## src/rtl/ps2_scan_receiver.sv

```systemverilog
// rtl/ps2_scan_receiver.sv - PS/2 keyboard deframer assembling E0/F0-prefixed scan codes into a 24-bit key code
// Optional frame timeout enabled by defining ARILLA_PS2_TIMEOUT_EN.
module ps2_scan_receiver #(
    parameter int TIMEOUT_CYCLES = 50000,
    parameter int TO_W           = 16
) (
    input  logic        clk,
    input  logic        rst,
    input  logic        PS2_CLK,
    input  logic        PS2_DATA,
    input  logic [4:0]  DEB_TIME,
    input  logic        SYNCH_EN,
    output logic [23:0] K_CD,
    output logic        CODE_VALID,
    output logic        F_ERR,
    output logic        P_ERR
);

    if ((2 ** TO_W) <= TIMEOUT_CYCLES) begin : g_bad_to_w
        $error("TO_W too narrow for TIMEOUT_CYCLES");
    end

    typedef enum logic [1:0] {IDLE, DATA, PARITY, STOP} state_t;

    // Index 1 = PS2_CLK, index 0 = PS2_DATA throughout the input stage.
    logic [1:0] sync1_q, sync2_q, samp, filt_q, filt;
    logic [4:0] deb_cnt_q [2];
    logic       synch_en_q;

    always_ff @(posedge clk) begin
        if (rst) begin
            sync1_q    <= 2'b11;
            sync2_q    <= 2'b11;
            synch_en_q <= 1'b0;
        end else begin
            sync1_q    <= {PS2_CLK, PS2_DATA};
            sync2_q    <= sync1_q;
            synch_en_q <= SYNCH_EN;
        end
    end

    assign samp = synch_en_q ? sync2_q : {PS2_CLK, PS2_DATA};

    always_ff @(posedge clk) begin
        for (int i = 0; i < 2; i++) begin
            if (rst) begin
                filt_q[i]    <= 1'b1;
                deb_cnt_q[i] <= 5'd0;
            end else if (DEB_TIME == 5'd0 || samp[i] == filt_q[i]) begin
                filt_q[i]    <= samp[i];
                deb_cnt_q[i] <= 5'd0;
            end else if (deb_cnt_q[i] + 5'd1 >= DEB_TIME) begin
                filt_q[i]    <= samp[i];
                deb_cnt_q[i] <= 5'd0;
            end else begin
                deb_cnt_q[i] <= deb_cnt_q[i] + 5'd1;
            end
        end
    end

    assign filt = (DEB_TIME == 5'd0) ? samp : filt_q;

    logic prev_clk_q, edge_q, bit_q;

    always_ff @(posedge clk) begin
        if (rst) begin
            prev_clk_q <= 1'b1;
            edge_q     <= 1'b0;
            bit_q      <= 1'b1;
        end else begin
            prev_clk_q <= filt[1];
            edge_q     <= prev_clk_q & ~filt[1];
            bit_q      <= filt[0];
        end
    end

    state_t      state_q, state_d;
    logic [2:0]  bitcnt_q, bitcnt_d;
    logic [7:0]  shreg_q, shreg_d;
    logic        par_q, par_d;
    logic [15:0] accum_q, accum_d;
    logic [23:0] kcd_d;
    logic        valid_d, ferr_d, perr_d;
    logic        timeout_hit;
    logic        par_bad;

`ifdef ARILLA_PS2_TIMEOUT_EN
    logic [TO_W-1:0] to_cnt_q;

    always_ff @(posedge clk) begin
        if (rst || state_q == IDLE || edge_q)
            to_cnt_q <= '0;
        else
            to_cnt_q <= to_cnt_q + 1'b1;
    end

    assign timeout_hit = (state_q != IDLE) && (to_cnt_q == TO_W'(TIMEOUT_CYCLES - 1));
`else
    assign timeout_hit = 1'b0;
`endif

    // Odd parity: data plus parity bit must hold an odd number of ones.
    assign par_bad = ~^{shreg_q, par_q};

    always_comb begin
        state_d  = state_q;
        bitcnt_d = bitcnt_q;
        shreg_d  = shreg_q;
        par_d    = par_q;
        accum_d  = accum_q;
        kcd_d    = K_CD;
        valid_d  = 1'b0;
        ferr_d   = F_ERR;
        perr_d   = P_ERR;
        if (edge_q) begin
            case (state_q)
                IDLE: begin
                    if (!bit_q) begin
                        state_d  = DATA;
                        bitcnt_d = 3'd0;
                    end
                end
                DATA: begin
                    shreg_d  = {bit_q, shreg_q[7:1]};
                    bitcnt_d = bitcnt_q + 3'd1;
                    if (bitcnt_q == 3'd7)
                        state_d = PARITY;
                end
                PARITY: begin
                    par_d   = bit_q;
                    state_d = STOP;
                end
                STOP: begin
                    state_d = IDLE;
                    if (par_bad || !bit_q) begin
                        if (par_bad)
                            perr_d = 1'b1;
                        if (!bit_q)
                            ferr_d = 1'b1;
                        accum_d = 16'd0;
                    end else begin
                        ferr_d = 1'b0;
                        perr_d = 1'b0;
                        if (shreg_q == 8'hE0 || shreg_q == 8'hF0) begin
                            accum_d = {accum_q[7:0], shreg_q};
                        end else begin
                            kcd_d   = {accum_q, shreg_q};
                            accum_d = 16'd0;
                            valid_d = 1'b1;
                        end
                    end
                end
                default: state_d = IDLE;
            endcase
        end else if (timeout_hit) begin
            state_d = IDLE;
            ferr_d  = 1'b1;
            accum_d = 16'd0;
        end
    end

    always_ff @(posedge clk) begin
        if (rst) begin
            state_q    <= IDLE;
            bitcnt_q   <= 3'd0;
            shreg_q    <= 8'd0;
            par_q      <= 1'b0;
            accum_q    <= 16'd0;
            K_CD       <= 24'd0;
            CODE_VALID <= 1'b0;
            F_ERR      <= 1'b0;
            P_ERR      <= 1'b0;
        end else begin
            state_q    <= state_d;
            bitcnt_q   <= bitcnt_d;
            shreg_q    <= shreg_d;
            par_q      <= par_d;
            accum_q    <= accum_d;
            K_CD       <= kcd_d;
            CODE_VALID <= valid_d;
            F_ERR      <= ferr_d;
            P_ERR      <= perr_d;
        end
    end

endmodule

```

## config.mk

```make
export PLATFORM = asap7
export DESIGN_NAME = ps2_scan_receiver
export DESIGN_NICKNAME = d
export VERILOG_FILES = /design/src/rtl/ps2_scan_receiver.sv
export SDC_FILE = /design/constraint.sdc
export NUM_CORES = 1
export LEC_CHECK = 0
export BUFFER_PORTS_ARGS = -buffer_cell BUFx2_ASAP7_75t_R
export CORE_ASPECT_RATIO = 0.6
export CORE_MARGIN = 2
export CORE_UTILIZATION = 55
export CORNER = WC
export DETAILED_ROUTE_END_ITERATION = 16
export GPL_TIMING_DRIVEN = 1
export PLACE_DENSITY_LB_ADDON = 0.15
export SLEW_MARGIN = 15
export SYNTH_ARGS = -nofsm -noshare
export SYNTH_HDL_FRONTEND = slang
export SYNTH_SLANG_ARGS = --single-unit
```

## constraint.sdc

```tcl
# times in ps, capacitances in fF
create_clock -name clk -period 948 [get_ports clk]
set_clock_uncertainty 15 [all_clocks]
set_input_delay 142.2 -clock clk [delete_from_list [all_inputs] [get_ports clk]]
set_output_delay 142.2 -clock clk [all_outputs]
set_load 1 [all_outputs]
```

## asap7_excerpts/config.mk

```make
# Some lines of asap7/config.mk
# A value set with ?= is a default, which the design's own settings replace.
export DONT_USE_CELLS          = *x1p*_ASAP7* *xp*_ASAP7*
export DONT_USE_CELLS          += SDF* ICG*
export IO_PLACER_H             ?= M4
export IO_PLACER_V             ?= M5
export MIN_ROUTING_LAYER       ?= M2
export MIN_CLK_ROUTING_LAYER   ?= M4
export MAX_ROUTING_LAYER       ?= M7
```

## asap7_excerpts/tech.lef

```lef
# Some lines of asap7/lef/asap7_tech_1x_201209.lef
LAYER M1
  TYPE ROUTING ;
  DIRECTION VERTICAL ;
  PITCH 0.036 ;
  WIDTH 0.018 ;
END M1
LAYER M2
  TYPE ROUTING ;
  DIRECTION HORIZONTAL ;
  WIDTH 0.018 ;
  PITCH 0.045 0.036 ;
END M2
LAYER M3
  TYPE ROUTING ;
  DIRECTION VERTICAL ;
  PITCH 0.036 ;
  WIDTH 0.018 ;
END M3
LAYER M4
  TYPE ROUTING ;
  DIRECTION HORIZONTAL ;
  PITCH 0.048 ;
  WIDTH 0.024 ;
END M4
LAYER M5
  TYPE ROUTING ;
  DIRECTION VERTICAL ;
  PITCH 0.048 ;
  WIDTH 0.024 ;
END M5
LAYER M6
  TYPE ROUTING ;
  DIRECTION HORIZONTAL ;
  PITCH 0.064 ;
  WIDTH 0.032 ;
END M6
LAYER M7
  TYPE ROUTING ;
  DIRECTION VERTICAL ;
  PITCH 0.064 ;
  WIDTH 0.032 ;
  TYPE ROUTING ;
  DIRECTION VERTICAL ;
END M7
# Some lines of asap7/lef/asap7sc7p5t_28_R_1x_220121a.lef
SITE asap7sc7p5t
  CLASS CORE ;
  SIZE 0.054 BY 0.270 ;
END asap7sc7p5t
```

## asap7_excerpts/setRC.tcl

```tcl
# Some lines of asap7/setRC.tcl
# kohm/um and fF/um, for estimates until the routed wires are extracted.
set_layer_rc -layer M2 -resistance 4.62311E-02 -capacitance 1.84542E-01
set_layer_rc -layer M3 -resistance 3.63251E-02 -capacitance 1.53955E-01
set_layer_rc -layer M4 -resistance 2.03083E-02 -capacitance 1.89434E-01
set_layer_rc -layer M5 -resistance 1.93005E-02 -capacitance 1.71593E-01
set_layer_rc -layer M6 -resistance 1.18619E-02 -capacitance 1.76146E-01
set_layer_rc -layer M7 -resistance 1.25311E-02 -capacitance 1.47030E-01
set_wire_rc -signal -resistance 3.23151E-02 -capacitance 1.73323E-01
set_wire_rc -clock -resistance 5.13971E-02 -capacitance 1.44549E-01
```

## asap7_excerpts/cells.lib

```liberty
/* An excerpt, not the whole library; the values are those that the flow read. Cells: for some kinds
   of gate, the type with the most total area after synthesis (run 1). Some cells of the worst setup
   path after synthesis (run 1) are included. Some of that path's arcs have their delay table, in
   full. Where several tables fit an arc's edges, the slowest sets its delay; tables that set no
   delay on this path are left out. All files have the units and conditions of the first. Everything
   else is left out. */
/* asap7/lib/NLDM/asap7sc7p5t_AO_RVT_SS_nldm_211120.lib.gz */
library (asap7sc7p5t_AO_RVT_SS_nldm_211120) {
  delay_model : table_lookup;
  capacitive_load_unit (1,ff);
  leakage_power_unit : "1pW";
  time_unit : "1ps";
  voltage_unit : "1V";
  nom_temperature : 100;
  nom_voltage : 0.63;
  operating_conditions (PVT_0P63V_100C) {
    process : 1;
    temperature : 100;
    voltage : 0.63;
  }
  cell (AOI211x1_ASAP7_75t_R) {
    area : 0.17496;
    leakage_power () {
      value : 1473.67;
    }
    pin (Y) {
      direction : output;
      function : "(!A1 * !B * !C) + (!A2 * !B * !C)";
    }
    pin (A1) {
      direction : input;
      capacitance : 0.760731;
    }
    pin (A2) {
      direction : input;
      capacitance : 0.842862;
    }
    pin (B) {
      direction : input;
      capacitance : 0.820116;
    }
    pin (C) {
      direction : input;
      capacitance : 0.904409;
    }
  }
}
/* asap7/lib/NLDM/asap7sc7p5t_INVBUF_RVT_SS_nldm_220122.lib.gz */
library (asap7sc7p5t_INVBUF_RVT_SS_nldm_211120) {
  cell (BUFx2_ASAP7_75t_R) {
    area : 0.0729;
    leakage_power () {
      value : 1885.9;
    }
    pin (Y) {
      direction : output;
      function : "A";
    }
    pin (A) {
      direction : input;
      capacitance : 0.5065;
    }
  }
}
/* asap7/lib/NLDM/asap7sc7p5t_OA_RVT_SS_nldm_211120.lib.gz */
library (asap7sc7p5t_OA_RVT_SS_nldm_211120) {
  lu_table_template (delay_template_7x7_x1) {
    variable_1 : input_net_transition;
    variable_2 : total_output_net_capacitance;
  }
  cell (OA211x2_ASAP7_75t_R) {
    area : 0.11664;
    leakage_power () {
      value : 2244.72;
    }
    pin (Y) {
      direction : output;
      function : "(A1 * B * C) + (A2 * B * C)";
      timing () {
        related_pin : "B";
        timing_sense : positive_unate;
        timing_type : combinational;
        when : "(A1 * A2 * C)";
        cell_fall (delay_template_7x7_x1) {
          index_1 ("5, 10, 20, 40, 80, 160, 320");
          index_2 ("1.44, 2.88, 5.76, 11.52, 23.04, 46.08, 92.16");
          values ( \
            "52.6754, 58.8834, 68.6641, 84.8274, 114.046, 170.411, 282.341", \
            "54.3689, 60.5942, 70.3764, 86.6268, 115.854, 172.225, 284.156", \
            "57.5715, 63.7942, 73.5612, 89.8033, 119.07, 175.448, 287.356", \
            "64.5959, 70.8144, 80.6286, 96.8584, 126.142, 182.533, 294.458", \
            "79.7972, 85.8514, 95.6142, 111.83, 141.093, 197.478, 309.389", \
            "105.545, 112.206, 122.343, 138.857, 168.102, 224.511, 336.308", \
            "141.372, 148.87, 160.256, 177.742, 207.79, 264.297, 376.009" \
          );
        }
      }
    }
    pin (A1) {
      direction : input;
      capacitance : 0.452518;
    }
    pin (A2) {
      direction : input;
      capacitance : 0.481403;
    }
    pin (B) {
      direction : input;
      capacitance : 0.364942;
    }
    pin (C) {
      direction : input;
      capacitance : 0.375156;
    }
  }
}
/* asap7/lib/NLDM/asap7sc7p5t_SEQ_RVT_SS_nldm_220123.lib */
library (asap7sc7p5t_SEQ_RVT_SS_nldm_220123) {
  cell (DFFHQNx1_ASAP7_75t_R) {
    area : 0.2916;
    leakage_power () {
      value : 3148.24;
    }
    pin (QN) {
      direction : output;
      function : "IQN";
    }
    pin (CLK) {
      direction : input;
      capacitance : 0.446638;
    }
    pin (D) {
      direction : input;
      capacitance : 0.524726;
    }
    ff (IQN,IQNN) {
      clocked_on : "CLK";
      next_state : "!D";
    }
  }
}
/* asap7/lib/NLDM/asap7sc7p5t_SIMPLE_RVT_SS_nldm_211120.lib.gz */
library (asap7sc7p5t_SIMPLE_RVT_SS_nldm_211120) {
  lu_table_template (delay_template_7x7_x1) {
    variable_1 : input_net_transition;
    variable_2 : total_output_net_capacitance;
  }
  cell (OR2x2_ASAP7_75t_R) {
    area : 0.08748;
    pin (Y) {
      direction : output;
      function : "(A) + (B)";
      timing () {
        related_pin : "B";
        timing_sense : positive_unate;
        timing_type : combinational;
        cell_fall (delay_template_7x7_x1) {
          index_1 ("5, 10, 20, 40, 80, 160, 320");
          index_2 ("1.44, 2.88, 5.76, 11.52, 23.04, 46.08, 92.16");
          values ( \
            "34.7275, 39.9326, 48.5445, 63.5951, 92.0088, 148.013, 259.644", \
            "35.9717, 41.1937, 49.8034, 64.8681, 93.2879, 149.302, 260.933", \
            "38.7949, 44.0292, 52.6406, 67.7275, 96.1593, 152.161, 263.814", \
            "45.0362, 50.2291, 58.7949, 73.7992, 102.232, 158.231, 269.898", \
            "54.9314, 60.3567, 69.2034, 84.3822, 112.741, 168.696, 280.325", \
            "68.0099, 73.7412, 82.8681, 98.4139, 127.151, 182.829, 294.345", \
            "84.452, 90.7767, 100.509, 116.217, 145.016, 201.208, 313.146" \
          );
        }
      }
    }
    pin (A) {
      direction : input;
      capacitance : 0.473034;
    }
    pin (B) {
      direction : input;
      capacitance : 0.486821;
    }
  }
}
```

; Use of the excerpt's cells after synthesis (run 1)
[synth_cell_usage]
columns = cell, n, total_area_um2
row1 = DFFHQNx1, 53, 15.455
row2 = BUFx2, 38, 2.770
row3 = AOI211x1, 13, 2.274
row4 = OA211x2, 17, 1.983
row5 = OR2x2, 6, 0.525
row6 = types not in the excerpt (34), 172, 16.125
row7 = all cells, 299, 39.133

; Worst setup path after synthesis (run 1), arc by arc
; Ideal clock, no wire load.
[synth_path_start]
kind = input -> register
port_arrival_ps = 142.2
[synth_path_arcs]
columns = cell, pins, edges, input_transition_ps, output_load_fF, cell_delay_ps
row1 = OR3x1, C to Y, fall to fall, 0.0, 1.27, 46.2
row2 = OR3x2, C to Y, fall to fall, 24.5, 4.18, 69.2
row3 = OA221x2, C to Y, fall to fall, 37.3, 0.36, 44.8
row4 = OA211x2, B to Y, fall to fall, 16.0, 1.12, 54.9
row5 = BUFx6f, A to Y, fall to fall, 22.9, 3.92, 31.0
row6 = OR2x2, B to Y, fall to fall, 14.1, 0.53, 33.8
row7 = AO21x2, A2 to Y, fall to fall, 13.1, 0.52, 34.6
[synth_capture]
t_arrival_ps = 456.7
required_ps = 923.8
setup_slack_ps = 467.0

==> metrics.yaml, run 1 <==
status: "complete, no violations"
first_drt_iteration_drcs: 46
slew_headroom_pct: 36.98
worst_hold_slack_ps: 52.21
arrival_ps: 574
grt_usage_pct: 4.835
numPlacedInstances: 340
postLayoutCellArea_um2: 40.68
utilization_of_the_core_after_routing_pct: 60.65
critical_path.max_stage_delay_ps: 106
antenna_diode_instance_count: 0
netlist_area_um2: 39.13
top_signal_layer_used: "M5"
netlist_instances: 299
routed_wire_length_per_instance_um: 1.805
quantity_of_i_o_buffers_inserted_on_ports: 28
crit_slowest_cell: "DFFHQNx1_ASAP7_75t_R"
yosysMostFrequentCell: "DFFHQNx1_ASAP7_75t_R"
top_fanout_value_on_the_critical_path: 16
placement_rows: 23
min_period_over_period_pct: 53.90
post-cts-setup-buffers: 0
yosys_register_bits: 53
grt-ovfl-total: 0
rsz0062_at_grt: "false"
vdd_ir_drop_max_mv: 1.400
cts_max_path_buffers: 2
m3_length_um: 234
insertion_delay_ps: 85
combined_area_of_the_multi_input_logic_cells_um2: 18.65
worstHoldPathType: "flop to flop"
max_clock_freq_mhz: 1957
ios: 37
synth_top_cell_by_area: "DFFHQNx1_ASAP7_75t_R"
final_non_filler_cells: 348
synth_seq_area_share_pct: 39.49
clock-root-buffer: "BUFx4_ASAP7_75t_R"
floorplan.die.width_um: 14.89
postCtsResizedCells: 0
first_global_vias: 2130
routabilityCongestion: 0.5526
cp-start-kind: "flop"
nets: 311
start_util_pct: 58.35
worst_setup_hold_path_clk_slew_ps: 44
synth.cells.most_frequent: "53 x DFFHQNx1_ASAP7_75t_R, 42 x INVx1_ASAP7_75t_R, 38 x BUFx2_ASAP7_75t_R"
slew_violations: 0
worst_slew_pin_slew_ps: 201.7
drv_cap: 0
post-place-ws_ps: 425.4
detailed_place.area_um2: 39.75
async_flop_share_pct: 0
ys_warnings: 1
m2_wire_length_um: 331
cts_tree: "done"
p_leak_nw: 514.7
detail_route.first_pass.iterations: 3
placeableCoreArea_um2: 67.07
hpwl_um: 473.2
synth_top_cell_area_share_pct: 39.49
synth.area.top_cells: "DFFHQNx1_ASAP7_75t_R 39%, BUFx2_ASAP7_75t_R 7.1%, AOI211x1_ASAP7_75t_R 5.8%"
route.detailed.drc: 0
post_cts_hold_buffer_count: 0
grt_first_pass_wirelength_mm: 1.019
post_route_cells_drive_above_1_share_pct: 32.12
antenna_left: 0
period_needed_ps: 510.9
critPathKind: "flop to flop"
timing.setup.tns_ps: 0
fill_cells: 356
power.density_mw_per_mm2: 2263
cts_sinks: 53
post_detailed_routing_wire_length_um: 628
synth.distinct_cells: 39
grt_start_max_net_pins: 27
chipHeight_um: 10.53
ys.flop_type: "DFFHQNx1_ASAP7_75t_R"
areaGrowthSynthToFinish_pct: 3.949
routed-via-count: 2392
critPathRequiredTime_ps: 1011
timing.final.ws_setup_ps: 437.1
cell_by_cell_listing_of_the_critical_path: "XNOR2x2, XNOR2x1, XNOR2x1, XNOR2x1, NAND3x2, AOI211x1"
cts_max_level: 2
cp_common_cell: "XNOR2x1_ASAP7_75t_R"
cts-buffers-inserted: 5
critPathCaptureType: "flop"
wl_m4_um: 47
total_power_after_layout_uw: 92.07
finalSetupViolations: 0
register_area_um2: 15.45
die-area_um2: 156.8
vias_per_cell: 6.874
avgSynthCellArea_um2: 0.1309
finalHoldViolations: 0
-- worst max-delay path, delay by kind of cell (launching register included) --
family / cells / cell delay, ps
AOI/OAI and AO/OA: 1 / 52
xor gates and xnor gates: 4 / 226
DFF: 1 / 106
and+or+nand+nor: 1 / 103
-- power breakdown --
part	internal [mW]	switching [mW]
clock	0.0130	0.0162
sequential	0.0530	0.00134
combinational	0.00402	0.00399
-- kinds of logic after synthesis --
logic type	after synthesis	share of synthesized area [%]
AO/OA/AOI/OAI	69	22.02
XOR/XNOR	14	5.887
adder cells (fa/ha/maj)	2	0.6706
buffers and inverters	83	12.74
flip-flops	53	39.49
other	1	0.1118
AND/OR/NAND/NOR	77	19.08
-- layout make-up --
type                    count  share of cell area [%]
flip-flops and latches     53                   37.99
inverters                  42                   4.516
clock inverters             1                  0.2509
tie cells                   8                  0.8602
well taps                  46                   3.297
repair buffers             29                   5.197
clock buffers               7                   2.043
multi-input cells         162                   45.84
-- metal layers --
layer / track usage, % / vias up
M7: 0 / -
M2: 13.54 / 1270
M5: 1.020 / 0
M1: - / 976
M4: 1.878 / 12
M3: 7.225 / 134
M6: 0 / 0
-- flip-flops by register name, indices dropped and copies added, names as in the netlist, 2 cells and up --
register	flops
K_CD	12
accum_q	4
bitcnt_q	3
deb_cnt_q	10
filt_q	2
shreg_q	8
state_q	2
sync1_q	2
sync2_q	2
-- placed cells by master, fill, tap and decap left out, types with 2 or more instances in the layout --
| master | n |
|---|---|
| DFFHQNx1_ASAP7_75t_R | 53 |
| OR3x1_ASAP7_75t_R | 7 |
| BUFx4_ASAP7_75t_R | 5 |
| NAND2x1_ASAP7_75t_R | 13 |
| MAJx2_ASAP7_75t_R | 2 |
| OA21x2_ASAP7_75t_R | 9 |
| OR2x2_ASAP7_75t_R | 6 |
| AOI21x1_ASAP7_75t_R | 2 |
| INVx1_ASAP7_75t_R | 42 |
| XOR2x2_ASAP7_75t_R | 3 |
| AO22x1_ASAP7_75t_R | 2 |
| XNOR2x1_ASAP7_75t_R | 4 |
| NOR2x1_ASAP7_75t_R | 10 |
| OR2x4_ASAP7_75t_R | 3 |
| AOI211x1_ASAP7_75t_R | 13 |
| AO21x1_ASAP7_75t_R | 15 |
| BUFx2_ASAP7_75t_R | 29 |
| TIELOx1_ASAP7_75t_R | 8 |
| OA211x2_ASAP7_75t_R | 17 |
| AND4x1_ASAP7_75t_R | 12 |
| AND2x2_ASAP7_75t_R | 5 |
| AO32x1_ASAP7_75t_R | 3 |
| OR4x1_ASAP7_75t_R | 5 |
| AND3x1_ASAP7_75t_R | 11 |
| XNOR2x2_ASAP7_75t_R | 7 |
-- worst paths after layout --
path | startpoint | to | slack [ps] | cells after the start
worst max-delay path | shreg_q[6]$_SDFFE_PP0P_ | K_CD[4]$_SDFFE_PP0P_ | 437 | 6
worst min-delay path | sync1_q[0]$_SDFF_PP1_ | sync2_q[0]$_SDFF_PP1_ | 52 | 1
worst max register to register | shreg_q[6]$_SDFFE_PP0P_ | K_CD[4]$_SDFFE_PP0P_ | 437 | 6
worst min register to register | sync1_q[0]$_SDFF_PP1_ | sync2_q[0]$_SDFF_PP1_ | 52 | 1
(Power assumes the default switching activity.)
==> run 2: changes to the inputs <==
--- a/config.mk
+++ b/config.mk
@@ -8,7 +8,7 @@
 export BUFFER_PORTS_ARGS = -buffer_cell BUFx2_ASAP7_75t_R
 export CORE_ASPECT_RATIO = 0.6
 export CORE_MARGIN = 2
-export CORE_UTILIZATION = 55
+export CORE_UTILIZATION = 52
 export CORNER = WC
 export DETAILED_ROUTE_END_ITERATION = 16
 export GPL_TIMING_DRIVEN = 1
==> constraint.sdc (replaced) <==
# times in ps, capacitances in fF
create_clock -name clk -period 430 [get_ports clk]
set_clock_uncertainty 15 [all_clocks]
set_input_delay 64.5 -clock clk [delete_from_list [all_inputs] [get_ports clk]]
set_output_delay 64.5 -clock clk [all_outputs]
set_load 1 [all_outputs]
==> run 2 against run 1 <==
  * The flow now finishes with violations (setup timing)
  * Setup slack got worse by 440 ps
  * Cell count rose by 11%
  * Register-to-register slack worse by 440 ps
  * Count of clock-buffer cells in the layout up 1
  * Die area increased by 3.9%
  * Total power is 130% higher
  * Non-clock buffer count grew 37
  * Clock power up 130%
  * Wire length up 11%
  * First-iteration DRC count up 8.7%
  * Largest cell class unchanged
  * Largest power group unchanged
==> metrics.yaml, run 2 (synthesized netlist as in run 1, its figures left out) <==
fill_cells: 370  # +3.9%
grt-ovfl-total: 0  # unchanged
min_period_over_period_pct: 101.4  # +47 points
largest_register_ff_count: 12  # unchanged
detail_route.first_pass.iterations: 2  # -1
layout.cells.most_common: "BUFx2_ASAP7_75t_R"
worstReg2RegEnd: "filt_q[0]$_SDFFE_PP1P_"
route.detailed.drc: 0  # unchanged
finalSetupViolations: 3  # +3
quantity_of_i_o_buffers_inserted_on_ports: 28  # unchanged
endpoint: "filt_q[0]$_SDFFE_PP1P_"
cts_sinks: 53  # unchanged
slew_violations: 0  # unchanged
power.share.sequential_pct: 56.8  # -2.4 points
first_drt_iteration_drcs: 50  # +8.7%
cts_max_path_buffers: 2  # unchanged
antenna_left: 0  # unchanged
slew_headroom_pct: 44.88  # +7.9 points
floorplan.die.width_um: 15.20  # +2.1%
placement_rows: 24  # +4.3%
cts_max_level: 2  # unchanged
total_power_after_layout_uw: 210.6  # +130%
ios: 37  # unchanged
post_detailed_routing_wire_length_um: 697  # +11%
routed_wire_length_per_instance_um: 1.796  # -0.45%
critPathRequiredTime_ps: 497  # -514 ps
switchingPower_uw: 47.66  # +120%
worst_hold_start: "rst"
worstReg2RegStart: "deb_cnt_q[0][0]$_SDFF_PN0_"
internal_power_uw: 162.4  # +130%
drv_cap: 0  # unchanged
layout.cells.most_common_list: "57 x BUFx2_ASAP7_75t_R, 53 x DFFHQNx1_ASAP7_75t_R, 42 x INVx1_ASAP7_75t_R"
vias_per_cell: 6.582  # -4.2%
post_route_cells_drive_above_1_share_pct: 40.29  # +8.2 points
post-place-ws_ps: -4.056  # -429.4 ps
routed-via-count: 2554  # +6.8%
grt_usage_pct: 5.268  # +0.43 points
finalHoldViolations: 0  # unchanged
placeableCoreArea_um2: 72.08  # +7.5%
cp-start-kind: "flop"
grt_start_max_net_pins: 27  # unchanged
grt_first_pass_wirelength_mm: 1.103  # +8.2%
worstHoldPathType: "primary input to flop"
cts_tree: "done"
cts-buffers-inserted: 5  # unchanged
critPathKind: "flop to flop"
status: "complete, but fails checks"
worst_setup_hold_path_clk_slew_ps: 39  # -5 ps
clock-root-buffer: "BUFx4_ASAP7_75t_R"
timing.final.ws_setup_ps: -5.885  # -443.0 ps
insertion_delay_ps: 85  # about the same
clkPwrFrac_pct: 32.4  # +0.7 points
r2r_slack_ps: -6  # -443 ps
antenna_diode_instance_count: 0  # unchanged
top_fanout_value_on_the_critical_path: 6  # -10
critPathCaptureType: "flop"
areaGrowthSynthToFinish_pct: 12.59
power.density_mw_per_mm2: 4781  # +110%
first_global_vias: 2293  # +7.7%
worst_r2r_path_depth: 6  # unchanged
rsz0062_at_grt: "true"
routabilityCongestion: 0.5544  # +0.33%
hpwl_um: 511.6  # +8.1%
cp-startpoint: "deb_cnt_q[0][0]$_SDFF_PN0_"
p_leak_nw: 586.3  # +14%
nets: 349  # +12%
max_clock_freq_mhz: 2294  # +17%
swShare_pct: 22.63  # -0.75 points
vdd_ir_drop_max_mv: 2.602  # +86%
chipHeight_um: 10.72  # +1.8%
worst_slew_pin_slew_ps: 176.4  # -25.26 ps
power.share.combinational_pct: 10.9  # +1.8 points
register_area_um2: 15.45  # unchanged
failed_checks: "setup timing"
top_register: "K_CD"
die-area_um2: 162.9  # +3.9%
arrival_ps: 503  # -71 ps
period_needed_ps: 435.9  # -75.05 ps
layout_top_registers: "K_CD (12), deb_cnt_q (10), shreg_q (8)"
start_util_pct: 54.29  # -4.1 points
combined_area_of_the_multi_input_logic_cells_um2: 19.01  # +2.0%
## run 2: power groups by stage
stage | sequential (mW) | combinational (mW) | clock [mW]
global placement | 0.124 | 0.0198 | 0
detailed placement | 0.124 | 0.0200 | 0
CTS | 0.120 | 0.0209 | 0.0694
finish | 0.120 | 0.0229 | 0.0682
floorplan | 0.124 | 0.0178 | 0
global route | 0.120 | 0.0240 | 0.0726
## run 2: area by class of cell
type | instances | share of cell area [%]
multi-input cells | 163 | 43.15
flip-flops and latches | 53 | 35.08
repair buffers | 66 | 11.38
inverters | 42 | 4.169
well taps | 48 | 3.177
clock buffers | 8 | 2.250
tie cells | 8 | 0.7942
## run 2: worst min path at each step
stage | to | cells after the start
global route | deb_cnt_q[0][4]$_SDFF_PN0_ | 3
floorplan | sync2_q[0]$_SDFF_PP1_ | 1
detailed placement | sync2_q[1]$_SDFF_PP1_ | 1
CTS | sync1_q[1]$_SDFF_PP1_ | 2
finish | deb_cnt_q[0][4]$_SDFF_PN0_ | 3
global placement | sync2_q[0]$_SDFF_PP1_ | 1
## run 2: per-layer routing
layer | vias up | routed length (um) | global-route usage (%)
M1 | 1055 | - | -
M2 | 1356 | 353 | 14.14
M3 | 125 | 270 | 7.951
M4 | 18 | 56 | 2.313
M5 | 0 | 17 | 1.422
M6 | 0 | 0 | 0
M7 | - | 0 | 0
## run 2: repair_timing
action,CTS,global route
endpoints found under the hold margin,2,1
setup buffers,6,6
endpoints found under the setup margin,15,22
pin swaps,3,21
cloned,1,0
resized for setup,1,6
hold buffers,2,1
## run 2: critical path, stage by stage, from the launching register on
cell and delay (ps):
DFFHQNx1_ASAP7_75t_R 110, OR4x1_ASAP7_75t_R 71, XNOR2x1_ASAP7_75t_R 46, OA221x2_ASAP7_75t_R 60, OA211x2_ASAP7_75t_R 60, OR2x2_ASAP7_75t_R 39
AO21x2_ASAP7_75t_R 35
## run 2: metrics by stage
step | hold slack, ps | TNS [ps] | util [%] | instances | area [um2]
6_report | 13.41 | -9.837 | 61.12 | 388 | 44.06
5_1_grt | 9.541 | -114.4 | 61.12 | 388 | 44.06
4_1_cts | 1.636 | -3.533 | 60.15 | 381 | 43.36
3_5_place_dp | 52.86 | -33.73 | 57.54 | 364 | 41.48
3_3_place_gp | 52.51 | 0 | 57.54 | 364 | 41.48
2_1_floorplan | 52.36 | -33.80 | - | 306 | 39.48
